`src/rtl/fsm_serial_bit_receiver.sv`:
```
// Serial-to-parallel receiver: rebuilds an LSB-first DATA_W-bit frame, counts its ones,
// and aborts a frame with an error pulse when the idle gap between bits reaches TMO cycles.
module fsm_serial_bit_receiver #(
  parameter int DATA_W = 8,
  parameter int CNT_W  = 4,
  parameter int TMO    = 15
) (
  input  logic              iclk,
  input  logic              irstn,
  input  logic              i_start,
  input  logic              i_valid,
  input  logic              i_sbit,
  output logic [DATA_W-1:0] o_data,
  output logic [CNT_W-1:0]  o_bit_cnt,
  output logic              o_done,
  output logic              o_err,
  output logic              o_busy
);

  localparam int IW = $clog2(DATA_W);
  localparam int GW = (TMO > 1) ? $clog2(TMO) : 1;

  typedef enum logic [1:0] {IDLE, RECV, DONE} state_t;

  state_t            state;
  logic [DATA_W-2:0] shift_q;
  logic [IW-1:0]     idx;
  logic [CNT_W-1:0]  ones;
  logic [GW-1:0]     gap;
  logic [DATA_W-1:0] shift_nxt;

  // Bit 0 of the architectural shift register is always shifted out before it is read,
  // so only the upper DATA_W-1 bits are stored; the full word exists only at capture.
  assign shift_nxt = {i_sbit, shift_q};

  always_ff @(posedge iclk or negedge irstn) begin
    if (!irstn) begin
      state     <= IDLE;
      shift_q   <= '0;
      idx       <= '0;
      ones      <= '0;
      gap       <= '0;
      o_data    <= '0;
      o_bit_cnt <= '0;
      o_done    <= 1'b0;
      o_err     <= 1'b0;
      o_busy    <= 1'b0;
    end else begin
      o_done <= 1'b0;
      o_err  <= 1'b0;
      case (state)
        IDLE: begin
          if (i_start) begin
            state   <= RECV;
            shift_q <= '0;
            idx     <= '0;
            ones    <= '0;
            gap     <= '0;
            o_busy  <= 1'b1;
          end
        end
        RECV: begin
          if (i_valid) begin
            shift_q <= shift_nxt[DATA_W-1:1];
            ones    <= ones + CNT_W'(i_sbit);
            gap     <= '0;
            if (idx == IW'(DATA_W - 1)) begin
              o_data    <= shift_nxt;
              o_bit_cnt <= ones + CNT_W'(i_sbit);
              o_done    <= 1'b1;
              state     <= DONE;
            end else begin
              idx <= idx + IW'(1);
            end
          end else if (gap == GW'(TMO - 1)) begin
            // Stalled frame: drop the partial word, keep the last good result.
            o_err  <= 1'b1;
            o_busy <= 1'b0;
            state  <= IDLE;
          end else begin
            gap <= gap + GW'(1);
          end
        end
        DONE: begin
          state  <= IDLE;
          o_busy <= 1'b0;
        end
        default: begin
          state  <= IDLE;
          o_busy <= 1'b0;
        end
      endcase
    end
  end

endmodule

```
`config.mk`:
```
export PLATFORM = ihp-sg13g2
export DESIGN_NAME = fsm_serial_bit_receiver
export DESIGN_NICKNAME = d
export VERILOG_FILES = /design/src/rtl/fsm_serial_bit_receiver.sv
export SDC_FILE = /design/constraint.sdc
export NUM_CORES = 1
export LEC_CHECK = 0
export ABC_CLOCK_PERIOD_IN_PS = 2050
export BUFFER_PORTS_ARGS = -buffer_cell sg13g2_buf_2
export CAP_MARGIN = 10
export CORE_UTILIZATION = 46
export CTS_BUF_LIST = sg13g2_buf_8
export DETAILED_ROUTE_END_ITERATION = 10
export GPL_ROUTABILITY_DRIVEN = 0
export PLACE_DENSITY_LB_ADDON = 0.25
export REMOVE_ABC_BUFFERS = 1
export SLEW_MARGIN = 0
export SYNTH_ARGS = -nofsm -noshare
export SYNTH_HDL_FRONTEND = slang
export SYNTH_SLANG_ARGS = --single-unit
```
`constraint.sdc`:
```
create_clock -name iclk -period 2.05 [get_ports iclk]
set_input_delay 0.3075 -clock iclk [delete_from_list [all_inputs] [get_ports iclk]]
set_output_delay 0.3075 -clock iclk [all_outputs]
set_load 0.01 [all_outputs]
```
==> summary.md, run 1 <==
| Metric | Value |
|---|---|
| Finished Core Util | `between 50% and 60%` |
| Remaining max-slew budget at the tightest pin | `between 80% and 90%` |
| Wire length on Metal3 | `about 1.9 mm` |
| Synthesis-to-layout area growth | `14.44%` |
| Reg2Reg Depth | `4` |
| Metal2 global-route usage | `12.27%` |
| Type of the setup path with the least slack | `flop to flop` |
| Maximum clock insertion buffer count | `2` |
| Leading cell type in the layout, fill and taps excluded | `dfrbpq_1` |
| Number of setup buffers added after CTS | `0` |
| Final setup violation count | `0` |
| Wirelength, routed | `4.125 mm` |
| # clock sinks | `35` |
| Worst flop-to-flop path startpoint | `state[0]` |
| Post-cts resize count | `0` |
| Number of max-cap violations | `0` |
| Fraction of layout cells with a size suffix above 1 | `roughly a fifth` |
| Gr usage total | `roughly 5.1%` |
| Post-placement setup slack | `about 630 ps` |
| Die H | `between 100 and 150 um` |
| Hold_sp | `gap[3]` |
| Tapcell count | `0` |
| Worst Hold Depth | `1` |
| Total placed cells including tap cells | `around 170` |
| Initial Util | `a little under 50%` |
| Remaining number of nets flagged by the antenna check after routing | `0` |
| WP data arrival | `1370 ps` |
| Highest achievable clock rate | `roughly 760 MHz` |
| Pin count of the biggest net entering global routing | `9` |
| Min-delay worst type | `flop to flop` |
| Sum of internal, switching and leakage power | `2.325 mW` |
| Max Transition Viols Final | `0` |
| Tcrit/Tclk final | `between 60% and 70%` |
| Required @ worst endpoint | `between 2000 and 2500 ps` |
| Number of rows created at floorplan | `20` |
| DR DRC count | `0` |
| Maximum ir drop on the vdd rail | `about 0.012 V` |
| Number of I/O port buffers | `19` |
| Number of top-level design ports | `20` |
| Initial antenna violation count | `0` |
| Number of max-fanout violations in the final report | `0` |
| Sequential-to-total area share from yosys stat | `slightly above 60%` |
| Run status | `finished, final reports clean` |
| Busiest layer in global routing | `Metal2` |
| Number of detailed-routing iterations run before antenna repair | `4` |
| TritonCTS clock tree | `done` |
| Cells after synthesis | `between 100 and 150` |
| Slew at the pin closest to its max-slew limit | `272.3 ps` |
| Drt wl/cell | `between 20 and 25 um` |
| Final Skew | `approximately 2.3 ps` |
| GR Metal4 Demand/Resource | `0%` |
| Leakage | `183.4 nW` |
| Mean instance size in the synthesized netlist | `~20 um^2` |
| Count of H-tree levels built during CTS | `3` |
| Ant diodes | `0` |
| Metal2 wire length | `between 2 and 2.5 mm` |
| Max FO, Critical Path | `8` |
| Clock root buffer master | `buf_8` |
| Post-synthesis cell area | `about 2800 um^2` |
| Final hold violation count | `0` |
| Clock slew at reported path FFs | `approximately 20 ps` |
| Setup crit start kind | `flop` |
| Yosys warning count | `1` |
| Unrepaired setup endpoints after global routing | `no` |
| TritonCTS Buffers | `9` |
| Metal3 Resource Use GR | `8.484%` |
| Post-route non-filler standard cell count | `roughly 180` |
| Worst reg2reg path endpoint | `o_data[5]` |
| GRT Residual Overflow | `0` |
| Violation count after the first detailed-route iteration | `roughly 50` |
| Post-cts hold buffer count | `0` |
| Total die area | `around 13000 um^2` |
| Most frequent cells in the layout | `dfrbpq_1, inv_1, buf_2` |
| Crit. End Element | `flop` |
| Number of flip-flops and latches in the synthesized netlist | `35` |
| Global-route wire length before repair | `roughly 7 mm` |
| Sink of the worst hold path | `gap[3]` |
| Total vias in the final route | `1114` |
| Register-to-register setup slack | `~730 ps` |
| Time the worst path needs with I/O delays and setup | `1321 ps` |
| Core region area | `between 5000 and 6000 um^2` |
| Vias in the first global route | `about 1200` |
| Cell area power density | `roughly 720 nW/um^2` |
| HPWL after detailed placement | `a little over 3 mm` |
| Fin Setup TNS | `0 ps` |
| Synth unique cells | `25` |
| Metal4 wire len | `about 66 um` |
| Avg Vias per Cell | `6.121` |
| Nets | `about 180` |
| Worst-Skew Late Latency | `between 150 and 200 ps` |
| Min setup slack post-route | `728.5 ps` |
| Width of the die | `~110 um` |
## worst max-delay path: stages (launching register included)
cell and delay, ps:
dfrbpq_1 260, nand3b_1 270, nor2_2 230, buf_1 220, mux2_2 220
## stage by stage
step,hold slack (ps),cell area [um^2]
global route,319.1,3235
global placement,287.9,2996
finish,297.9,3235
detailed placement,291.4,2996
CTS,299.5,3235
floorplan,272.2,2749
## worst max path at each step
stage	depth (start not counted)	from	to
floorplan	3	i_valid	o_data[0]
global placement	5	i_valid	o_data[5]
detailed placement	5	i_valid	o_data[6]
CTS	4	state[0]	o_data[6]
global route	4	state[0]	o_data[5]
finish	4	state[0]	o_data[5]
## Yosys cell counts, drive strengths merged
| library cell | instances | area (um^2) |
|---|---|---|
| dfrbpq | 35 | 1715 |
| xor2 | 2 | 29.03 |
| a21oi | 6 | 54.43 |
| nor2 | 11 | 83.46 |
| nand2 | 8 | 58.06 |
| nand3b | 1 | 12.70 |
| nor2b | 5 | 45.36 |
| nand4 | 4 | 43.55 |
| nor3 | 3 | 27.22 |
| buf | 5 | 78.02 |
| a221oi | 1 | 14.52 |
| and2 | 4 | 36.29 |
| nand2b | 2 | 18.14 |
| o21ai | 11 | 99.79 |
| nand3 | 6 | 54.43 |
| xnor2 | 2 | 29.03 |
| a21o | 2 | 25.40 |
| a22oi | 10 | 108.5 |
| mux2 | 11 | 212.3 |
| inv | 15 | 81.65 |
## sequential cells by signal, summed over array words and instances, names as in the netlist
| register | count |
|---|---|
| o_data | 8 |
| o_bit_cnt | 4 |
| gap | 4 |
| idx | 3 |
| shift_q | 7 |
| o_busy | 1 |
| o_done | 1 |
| state | 2 |
| o_err | 1 |
| ones | 4 |
## layer usage
| metal | part of all wire, % | vias to the layer above |
|---|---|---|
| Metal1 | - | 594 |
| Metal2 | 52 | 506 |
| Metal3 | 46 | 14 |
| Metal4 | 1.6 | 0 |
| Metal5 | 0 | - |
## report_power, final
group / internal, mW / switching (mW) / total, mW
Combinational: 0.215 / 0.207 / 0.422
Sequential: 1.26 / 0.127 / 1.39
Clock: 0.329 / 0.183 / 0.512
Total: 1.81 / 0.516 / 2.32
## cell type report
class | instances | area (um^2)
clock inverters | 5 | 27.22
clock buffers | 9 | 212.3
fillers | 319 | 2644
inverters | 15 | 81.65
multi-input cells | 89 | 952.6
flip-flops and latches | 35 | 1715
repair buffers | 29 | 246.8
## cells by family (layout without fill, tap and decap cells)
logic type | count (synthesis) | after routing | synth area share (%)
XOR/XNOR | 4 | 4 | 2.054
flip-flops | 35 | 35 | 60.66
AND/OR/NAND/NOR | 44 | 44 | 13.42
multiplexers | 11 | 11 | 7.511
AO/OA/AOI/OAI | 30 | 30 | 10.71
buffers and inverters | 20 | 58 | 5.649
Note: power is estimated with default switching activity, not from simulation.
==> run 2: changes to the inputs <==
--- a/config.mk
+++ b/config.mk
@@ -5,7 +5,7 @@
 export SDC_FILE = /design/constraint.sdc
 export NUM_CORES = 1
 export LEC_CHECK = 0
-export ABC_CLOCK_PERIOD_IN_PS = 2050
+export ABC_CLOCK_PERIOD_IN_PS = 1220
 export BUFFER_PORTS_ARGS = -buffer_cell sg13g2_buf_2
 export CAP_MARGIN = 10
 export CORE_UTILIZATION = 46
==> constraint.sdc (replaced) <==
create_clock -name iclk -period 1.22 [get_ports iclk]
set_input_delay 0.183 -clock iclk [delete_from_list [all_inputs] [get_ports iclk]]
set_output_delay 0.183 -clock iclk [all_outputs]
set_load 0.01 [all_outputs]
==> run 2 against run 1 <==
Compared with the run above: hold slack worse by 87 ps; clock skew up 1.3 ps; power increased by 69%; maximum frequency up 25%; largest cell class unchanged.
==> summary.md, run 2 (synthesis results as in run 1) <==
| Metric | Value |
|---|---|
| Run status | `finished, final reports clean` |
| Final hold violation count | `0 (unchanged)` |
| HPWL after detailed placement | `3.217 mm (+5.2%)` |
| Crit. End Element | `flop` |
| Leading cell type in the layout, fill and taps excluded | `dfrbpq_1` |
| Fin Setup TNS | `0 ps (unchanged)` |
| Most frequent cells in the layout | `dfrbpq_1, inv_1, buf_2` |
| Global-route wire length before repair | `7.293 mm (+2.6%)` |
| Chain of cells forming the critical path | `nand3_1 > nor2_2 > buf_1 > mux2_2` |
| Vias in the first global route | `1156 (-4.0%)` |
| Core region area | `5879 um^2 (unchanged)` |
| Registers with the highest flip-flop counts | `o_data (8), shift_q (7)` |
| Number of max-cap violations | `0 (unchanged)` |
| WP data arrival | `1110 ps (-260 ps)` |
| Fraction of layout cells with a size suffix above 1 | `19.46% (-0.87 points)` |
| Pin count of the biggest net entering global routing | `9 (unchanged)` |
| Required @ worst endpoint | `1270 ps (-830 ps)` |
| Cell area power density | `1207 nW/um^2 (+68%)` |
| TritonCTS Buffers | `9 (unchanged)` |
| Post-cts hold buffer count | `0 (unchanged)` |
| Avg Vias per Cell | `6.011 (-1.8%)` |
| Clock root buffer master | `buf_8` |
| Total placed cells including tap cells | `171 (+1.8%)` |
| Number of detailed-routing iterations run before antenna repair | `4 (unchanged)` |
| Remaining max-slew budget at the tightest pin | `88.93% (-0.21 points)` |
| Final setup violation count | `0 (unchanged)` |
| Tcrit/Tclk final | `86.91% (+22 points)` |
| Wirelength, routed | `4.373 mm (+6.0%)` |
| Cell with the biggest individual delay on the critical path | `dfrbpq_1` |
| Part of the total power dissipated in sequential elements | `59.6% (-0.3 points)` |
| Wire length on Metal3 | `1.968 mm (+3.6%)` |
| Number of rows created at floorplan | `20 (unchanged)` |
| Ant diodes | `0 (unchanged)` |
| Peak per-stage delay on the critical path | `230 ps (-40 ps)` |
| Min-delay worst type | `input pin to flop` |
| TritonCTS clock tree | `done` |
| Die H | `113.4 um (unchanged)` |
| Finished Core Util | `55.37% (+0.34 points)` |
| Violation count after the first detailed-route iteration | `57 (+16%)` |
| Number of setup buffers added after CTS | `0 (unchanged)` |
| Metal4 wire len | `25 um (-62%)` |
| Combinational share of power | `18.3% (+0.2 points)` |
| Leakage | `181.3 nW (-1.2%)` |
| Final Skew | `3.562 ps (+1.308 ps)` |
| Initial Util | `48.09% (unchanged)` |
| Biggest register | `o_data` |
| Max FO, Critical Path | `6 (-2)` |
| Count of H-tree levels built during CTS | `3 (unchanged)` |
| Internal power | `3.043 mW (+68%)` |
| Number of max-fanout violations in the final report | `0 (unchanged)` |
| Maximum clock insertion buffer count | `2 (unchanged)` |
| Highest metal used | `Metal4` |
| Max Transition Viols Final | `0 (unchanged)` |
| Initial antenna violation count | `0 (unchanged)` |
| Slew at the pin closest to its max-slew limit | `277.6 ps (+5.276 ps)` |
| Remaining number of nets flagged by the antenna check after routing | `0 (unchanged)` |
| Unrepaired setup endpoints after global routing | `no` |
| Number of top-level design ports | `20 (unchanged)` |
| Clock share of power | `22.1% (about the same)` |
| Highest achievable clock rate | `943.1 MHz (+25%)` |
| Number of I/O port buffers | `19 (unchanged)` |
| GRT Residual Overflow | `0 (unchanged)` |
| Synthesis-to-layout area growth | `15.15%` |
| Post-route non-filler standard cell count | `185 (+1.6%)` |
| Total vias in the final route | `1112 (-0.18%)` |
| Setup crit start kind | `flop` |
| Maximum ir drop on the vdd rail | `0.009624 V (-22%)` |
| DR DRC count | `0 (unchanged)` |
| Type of the setup path with the least slack | `flop to flop` |
| Width of the die | `113.4 um (unchanged)` |
| Tapcell count | `0 (unchanged)` |
| Worst-Skew Late Latency | `170 ps (about the same)` |
| Gr usage total | `5.199% (+0.11 points)` |
| Post-cts resize count | `0 (unchanged)` |
| Drt wl/cell | `23.64 um (+4.3%)` |
| Switching Fraction | `22.54% (+0.35 points)` |
| Time the worst path needs with I/O delays and setup | `1060 ps (-261.1 ps)` |
| Max FFs per register | `8 (unchanged)` |
| Nets | `187 (+1.6%)` |
| Metal2 wire length | `2.379 mm (+10%)` |
| # clock sinks | `35 (unchanged)` |
| Total die area | `12860 um^2 (unchanged)` |
| Switching power of the nets | `885.4 uW (+72%)` |
| Clock slew at reported path FFs | `30 ps (about the same)` |
-- run 2: changes by cell type in the layout (fill, tap and decap cells not counted) --
cell and change:
buf_2 -1, buf_1 +4
-- run 2: layout make-up --
type	instances	area (um^2)
Sequential cell	35	1715
Fill cell	327	2624
Multi-Input combinational cell	89	952.6
Clock buffer	9	212.3
Clock inverter	5	27.22
Timing Repair Buffer	32	266.7
Inverter	15	81.65
-- run 2: worst paths after layout --
path,startpoint,to,cells after the start,slack [ps]
setup reg to reg,idx[0],o_data[5],4,160
hold reg to reg,o_bit_cnt[3],o_bit_cnt[3],2,300
hold / removal,i_start,idx[1],2,210
setup / recovery,idx[0],o_data[5],4,160
min in group asynchronous,irstn,ones[0],1,260
max in group asynchronous,irstn,o_data[3],2,670
-- run 2: metrics by stage --
| step | cell area (um^2) | hold slack [ps] | power [mW] | setup WS (ps) |
|---|---|---|---|---|
| 2_1_floorplan | 2749 | 267.7 | 2.763 | 120.6 |
| 3_3_place_gp | 3016 | 289.0 | 3.042 | 187.0 |
| 3_5_place_dp | 3016 | 297.9 | 3.081 | 151.5 |
| 4_1_cts | 3255 | 208.7 | 3.965 | 149.1 |
| 5_1_grt | 3255 | 207.5 | 4.137 | 63.12 |
| 6_report | 3255 | 210.5 | 3.928 | 159.7 |
-- run 2: critical path, delay by kind of cell (launching register included) --
family | cells | cell delay (ps)
and+or+nand+nor | 2 | 290
muxes | 1 | 220
buffers and inverters | 1 | 190
DFF | 1 | 230
-- run 2: routing by layer --
| layer | track usage (%) | up-vias |
|---|---|---|
| Metal1 | - | 607 |
| Metal2 | 12.69 | 492 |
| Metal3 | 8.570 | 13 |
| Metal4 | 0 | 0 |
| Metal5 | 0 | - |
-- run 2: power groups by stage --
stage / logic, mW / registers [mW] / clock network (mW)
final: 0.719 / 2.34 / 0.868
after global routing: 0.810 / 2.39 / 0.940
after CTS: 0.730 / 2.35 / 0.886
after detailed placement: 0.721 / 2.36 / 0
after global placement: 0.705 / 2.34 / 0
after floorplan: 0.427 / 2.34 / 0
==> run 3: changes to the inputs <==
--- a/config.mk
+++ b/config.mk
@@ -8,7 +8,7 @@
 export ABC_CLOCK_PERIOD_IN_PS = 1220
 export BUFFER_PORTS_ARGS = -buffer_cell sg13g2_buf_2
 export CAP_MARGIN = 10
-export CORE_UTILIZATION = 46
+export CORE_UTILIZATION = 40
 export CTS_BUF_LIST = sg13g2_buf_8
 export DETAILED_ROUTE_END_ITERATION = 10
 export GPL_ROUTABILITY_DRIVEN = 0
==> run 3 against run 2 <==
Compared with the run above: first-iteration DRC count increased by 21%; clock power decreased by 0.5%; sequential share of layout area decreased by 0.20 points; hold slack improved by 0.68 ps; largest cell class unchanged.
==> summary.md, run 3 (synthesis results as in run 1) <==
| Metric | Value |
|---|---|
| Run status | `finished, final reports clean` |
| Registers with the highest flip-flop counts | `o_data (8), shift_q (7)` |
| Vias in the first global route | `1167 (+0.95%)` |
| Cell with the biggest individual delay on the critical path | `dfrbpq_1` |
| Biggest register | `o_data` |
| Final setup violation count | `0 (unchanged)` |
| Initial Util | `42.64% (-5.4 points)` |
| Slew at the pin closest to its max-slew limit | `258.7 ps (-18.86 ps)` |
| Leading cell type in the layout, fill and taps excluded | `dfrbpq_1` |
| Tcrit/Tclk final | `85.47% (-1.4 points)` |
| Setup crit start kind | `flop` |
| Sum of internal, switching and leakage power | `3.912 mW (-0.41%)` |
| DR DRC count | `0 (unchanged)` |
| Worst flop-to-flop path startpoint | `idx[0]` |
| Metal2 wire length | `2.240 mm (-5.8%)` |
| Max FO, Critical Path | `8 (+2)` |
| Number of max-fanout violations in the final report | `0 (unchanged)` |
| Number of I/O port buffers | `19 (unchanged)` |
| Min-delay worst type | `input pin to flop` |
| Global-route wire length before repair | `7.027 mm (-3.6%)` |
| Number of rows created at floorplan | `21 (+5.0%)` |
| Required @ worst endpoint | `1270 ps (about the same)` |
| Time the worst path needs with I/O delays and setup | `1043 ps (-17.61 ps)` |
| Highest achievable clock rate | `959.0 MHz (+1.7%)` |
| Metal4 wire len | `85 um (+240%)` |
| Avg Vias per Cell | `5.952 (-0.98%)` |
| Post-cts hold buffer count | `0 (unchanged)` |
| Remaining max-slew budget at the tightest pin | `89.68% (+0.75 points)` |
| Fin Hold WS | `211.2 ps (+0.6830 ps)` |
| Number of setup buffers added after CTS | `0 (unchanged)` |
| Number of top-level design ports | `20 (unchanged)` |
| Register-to-register setup slack | `180 ps (+20 ps)` |
| Number of max-cap violations | `0 (unchanged)` |
| Filler Cell Count | `385 (+18%)` |
| Hold_sp | `i_start` |
| Worst-Skew Late Latency | `170 ps (about the same)` |
| Die H | `119.1 um (+5.0%)` |
| Crit. End Element | `flop` |
| Peak per-stage delay on the critical path | `230 ps (about the same)` |
| Gr usage total | `4.627% (-0.57 points)` |
| Remaining number of nets flagged by the antenna check after routing | `0 (unchanged)` |
| Cell area power density | `1197 nW/um^2 (-0.79%)` |
| Total die area | `14180 um^2 (+10%)` |
| Clock root buffer master | `buf_8` |
| Fraction of layout cells with a size suffix above 1 | `20.97% (+1.5 points)` |
| Maximum ir drop on the vdd rail | `0.004556 V (-53%)` |
| Count of H-tree levels built during CTS | `3 (unchanged)` |
| Wire length on Metal3 | `1.873 mm (-4.8%)` |
| Highest metal used | `Metal4` |
| Chain of cells forming the critical path | `nand3_1 > nor2_2 > buf_2 > mux2_2` |
| Core region area | `6630 um^2 (+13%)` |
| Ant diodes | `0 (unchanged)` |
| GRT Residual Overflow | `0 (unchanged)` |
| Pin count of the biggest net entering global routing | `9 (unchanged)` |
| Max FFs per register | `8 (unchanged)` |
| Fin Setup TNS | `0 ps (unchanged)` |
| Tapcell count | `0 (unchanged)` |
| Unrepaired setup endpoints after global routing | `no` |
| Final Skew | `3.893 ps (+0.3305 ps)` |
| Width of the die | `119.1 um (+5.0%)` |
| TritonCTS Buffers | `9 (unchanged)` |
| Post-cts resize count | `0 (unchanged)` |
| Max Transition Viols Final | `0 (unchanged)` |
| # clock sinks | `35 (unchanged)` |
| TritonCTS clock tree | `done` |
| Maximum clock insertion buffer count | `2 (unchanged)` |
| Violation count after the first detailed-route iteration | `69 (+21%)` |
| HPWL after detailed placement | `3.111 mm (-3.3%)` |
| Nets | `188 (+0.53%)` |
| Wirelength, routed | `4.199 mm (-4.0%)` |
| Number of detailed-routing iterations run before antenna repair | `4 (unchanged)` |
| Clock slew at reported path FFs | `30 ps (about the same)` |
| Type of the setup path with the least slack | `flop to flop` |
| Drt wl/cell | `22.58 um (-4.5%)` |
| Final hold violation count | `0 (unchanged)` |
| WP data arrival | `1090 ps (-20 ps)` |
| Most frequent cells in the layout | `dfrbpq_1, buf_2, inv_1` |
| Crit path launch | `idx[0]` |
| Total vias in the final route | `1107 (-0.45%)` |
| Initial antenna violation count | `0 (unchanged)` |
| Leakage | `226.8 nW (+25%)` |
| Synthesis-to-layout area growth | `15.60%` |
-- run 3: where the power goes --
group	switching [mW]	internal (mW)
Sequential	0.209	2.13
Combinational	0.346	0.368
Clock	0.311	0.552
Total	0.866	3.05
-- run 3: area by class of cell --
type                    instances  area, um^2  share of cell area [%]
multi-input cells              89       952.6                   29.15
flip-flops and latches         35        1715                   52.47
clock inverters                 5       27.22                  0.8329
repair buffers                 33       279.4                   8.551
inverters                      15       81.65                   2.499
clock buffers                   9       212.3                   6.496
-- run 3: final timing paths --
kind	end	cells after the start
worst max-delay path	o_data[0]	4
max in group asynchronous	shift_q[1]	2
min in group asynchronous	o_err	2
worst min register to register	gap[3]	1
worst min-delay path	idx[1]	2
worst max register to register	o_data[0]	4
-- run 3: per-stage QoR --
step | std cells | util, % | setup slack (ps) | instance area (um^2)
floorplan | 139 | - | 120.6 | 2749
global placement | 172 | 45.68 | 194.8 | 3028
detailed placement | 172 | 45.68 | 182.0 | 3028
CTS | 186 | 49.29 | 170.6 | 3268
global route | 186 | 49.29 | 99.29 | 3268
finish | 186 | 49.29 | 177.3 | 3268
-- run 3: critical path, delay by kind of cell, from the launching register on --
kind	cells	cell delay, ps
simple gates	2	330
flops	1	230
mux	1	200
buf+inv	1	170
-- run 3: routing by layer --
layer / vias up / global-route usage, %
Metal1: 602 / -
Metal2: 491 / 12.02
Metal3: 14 / 7.090
Metal4: 0 / 0
Metal5: - / 0
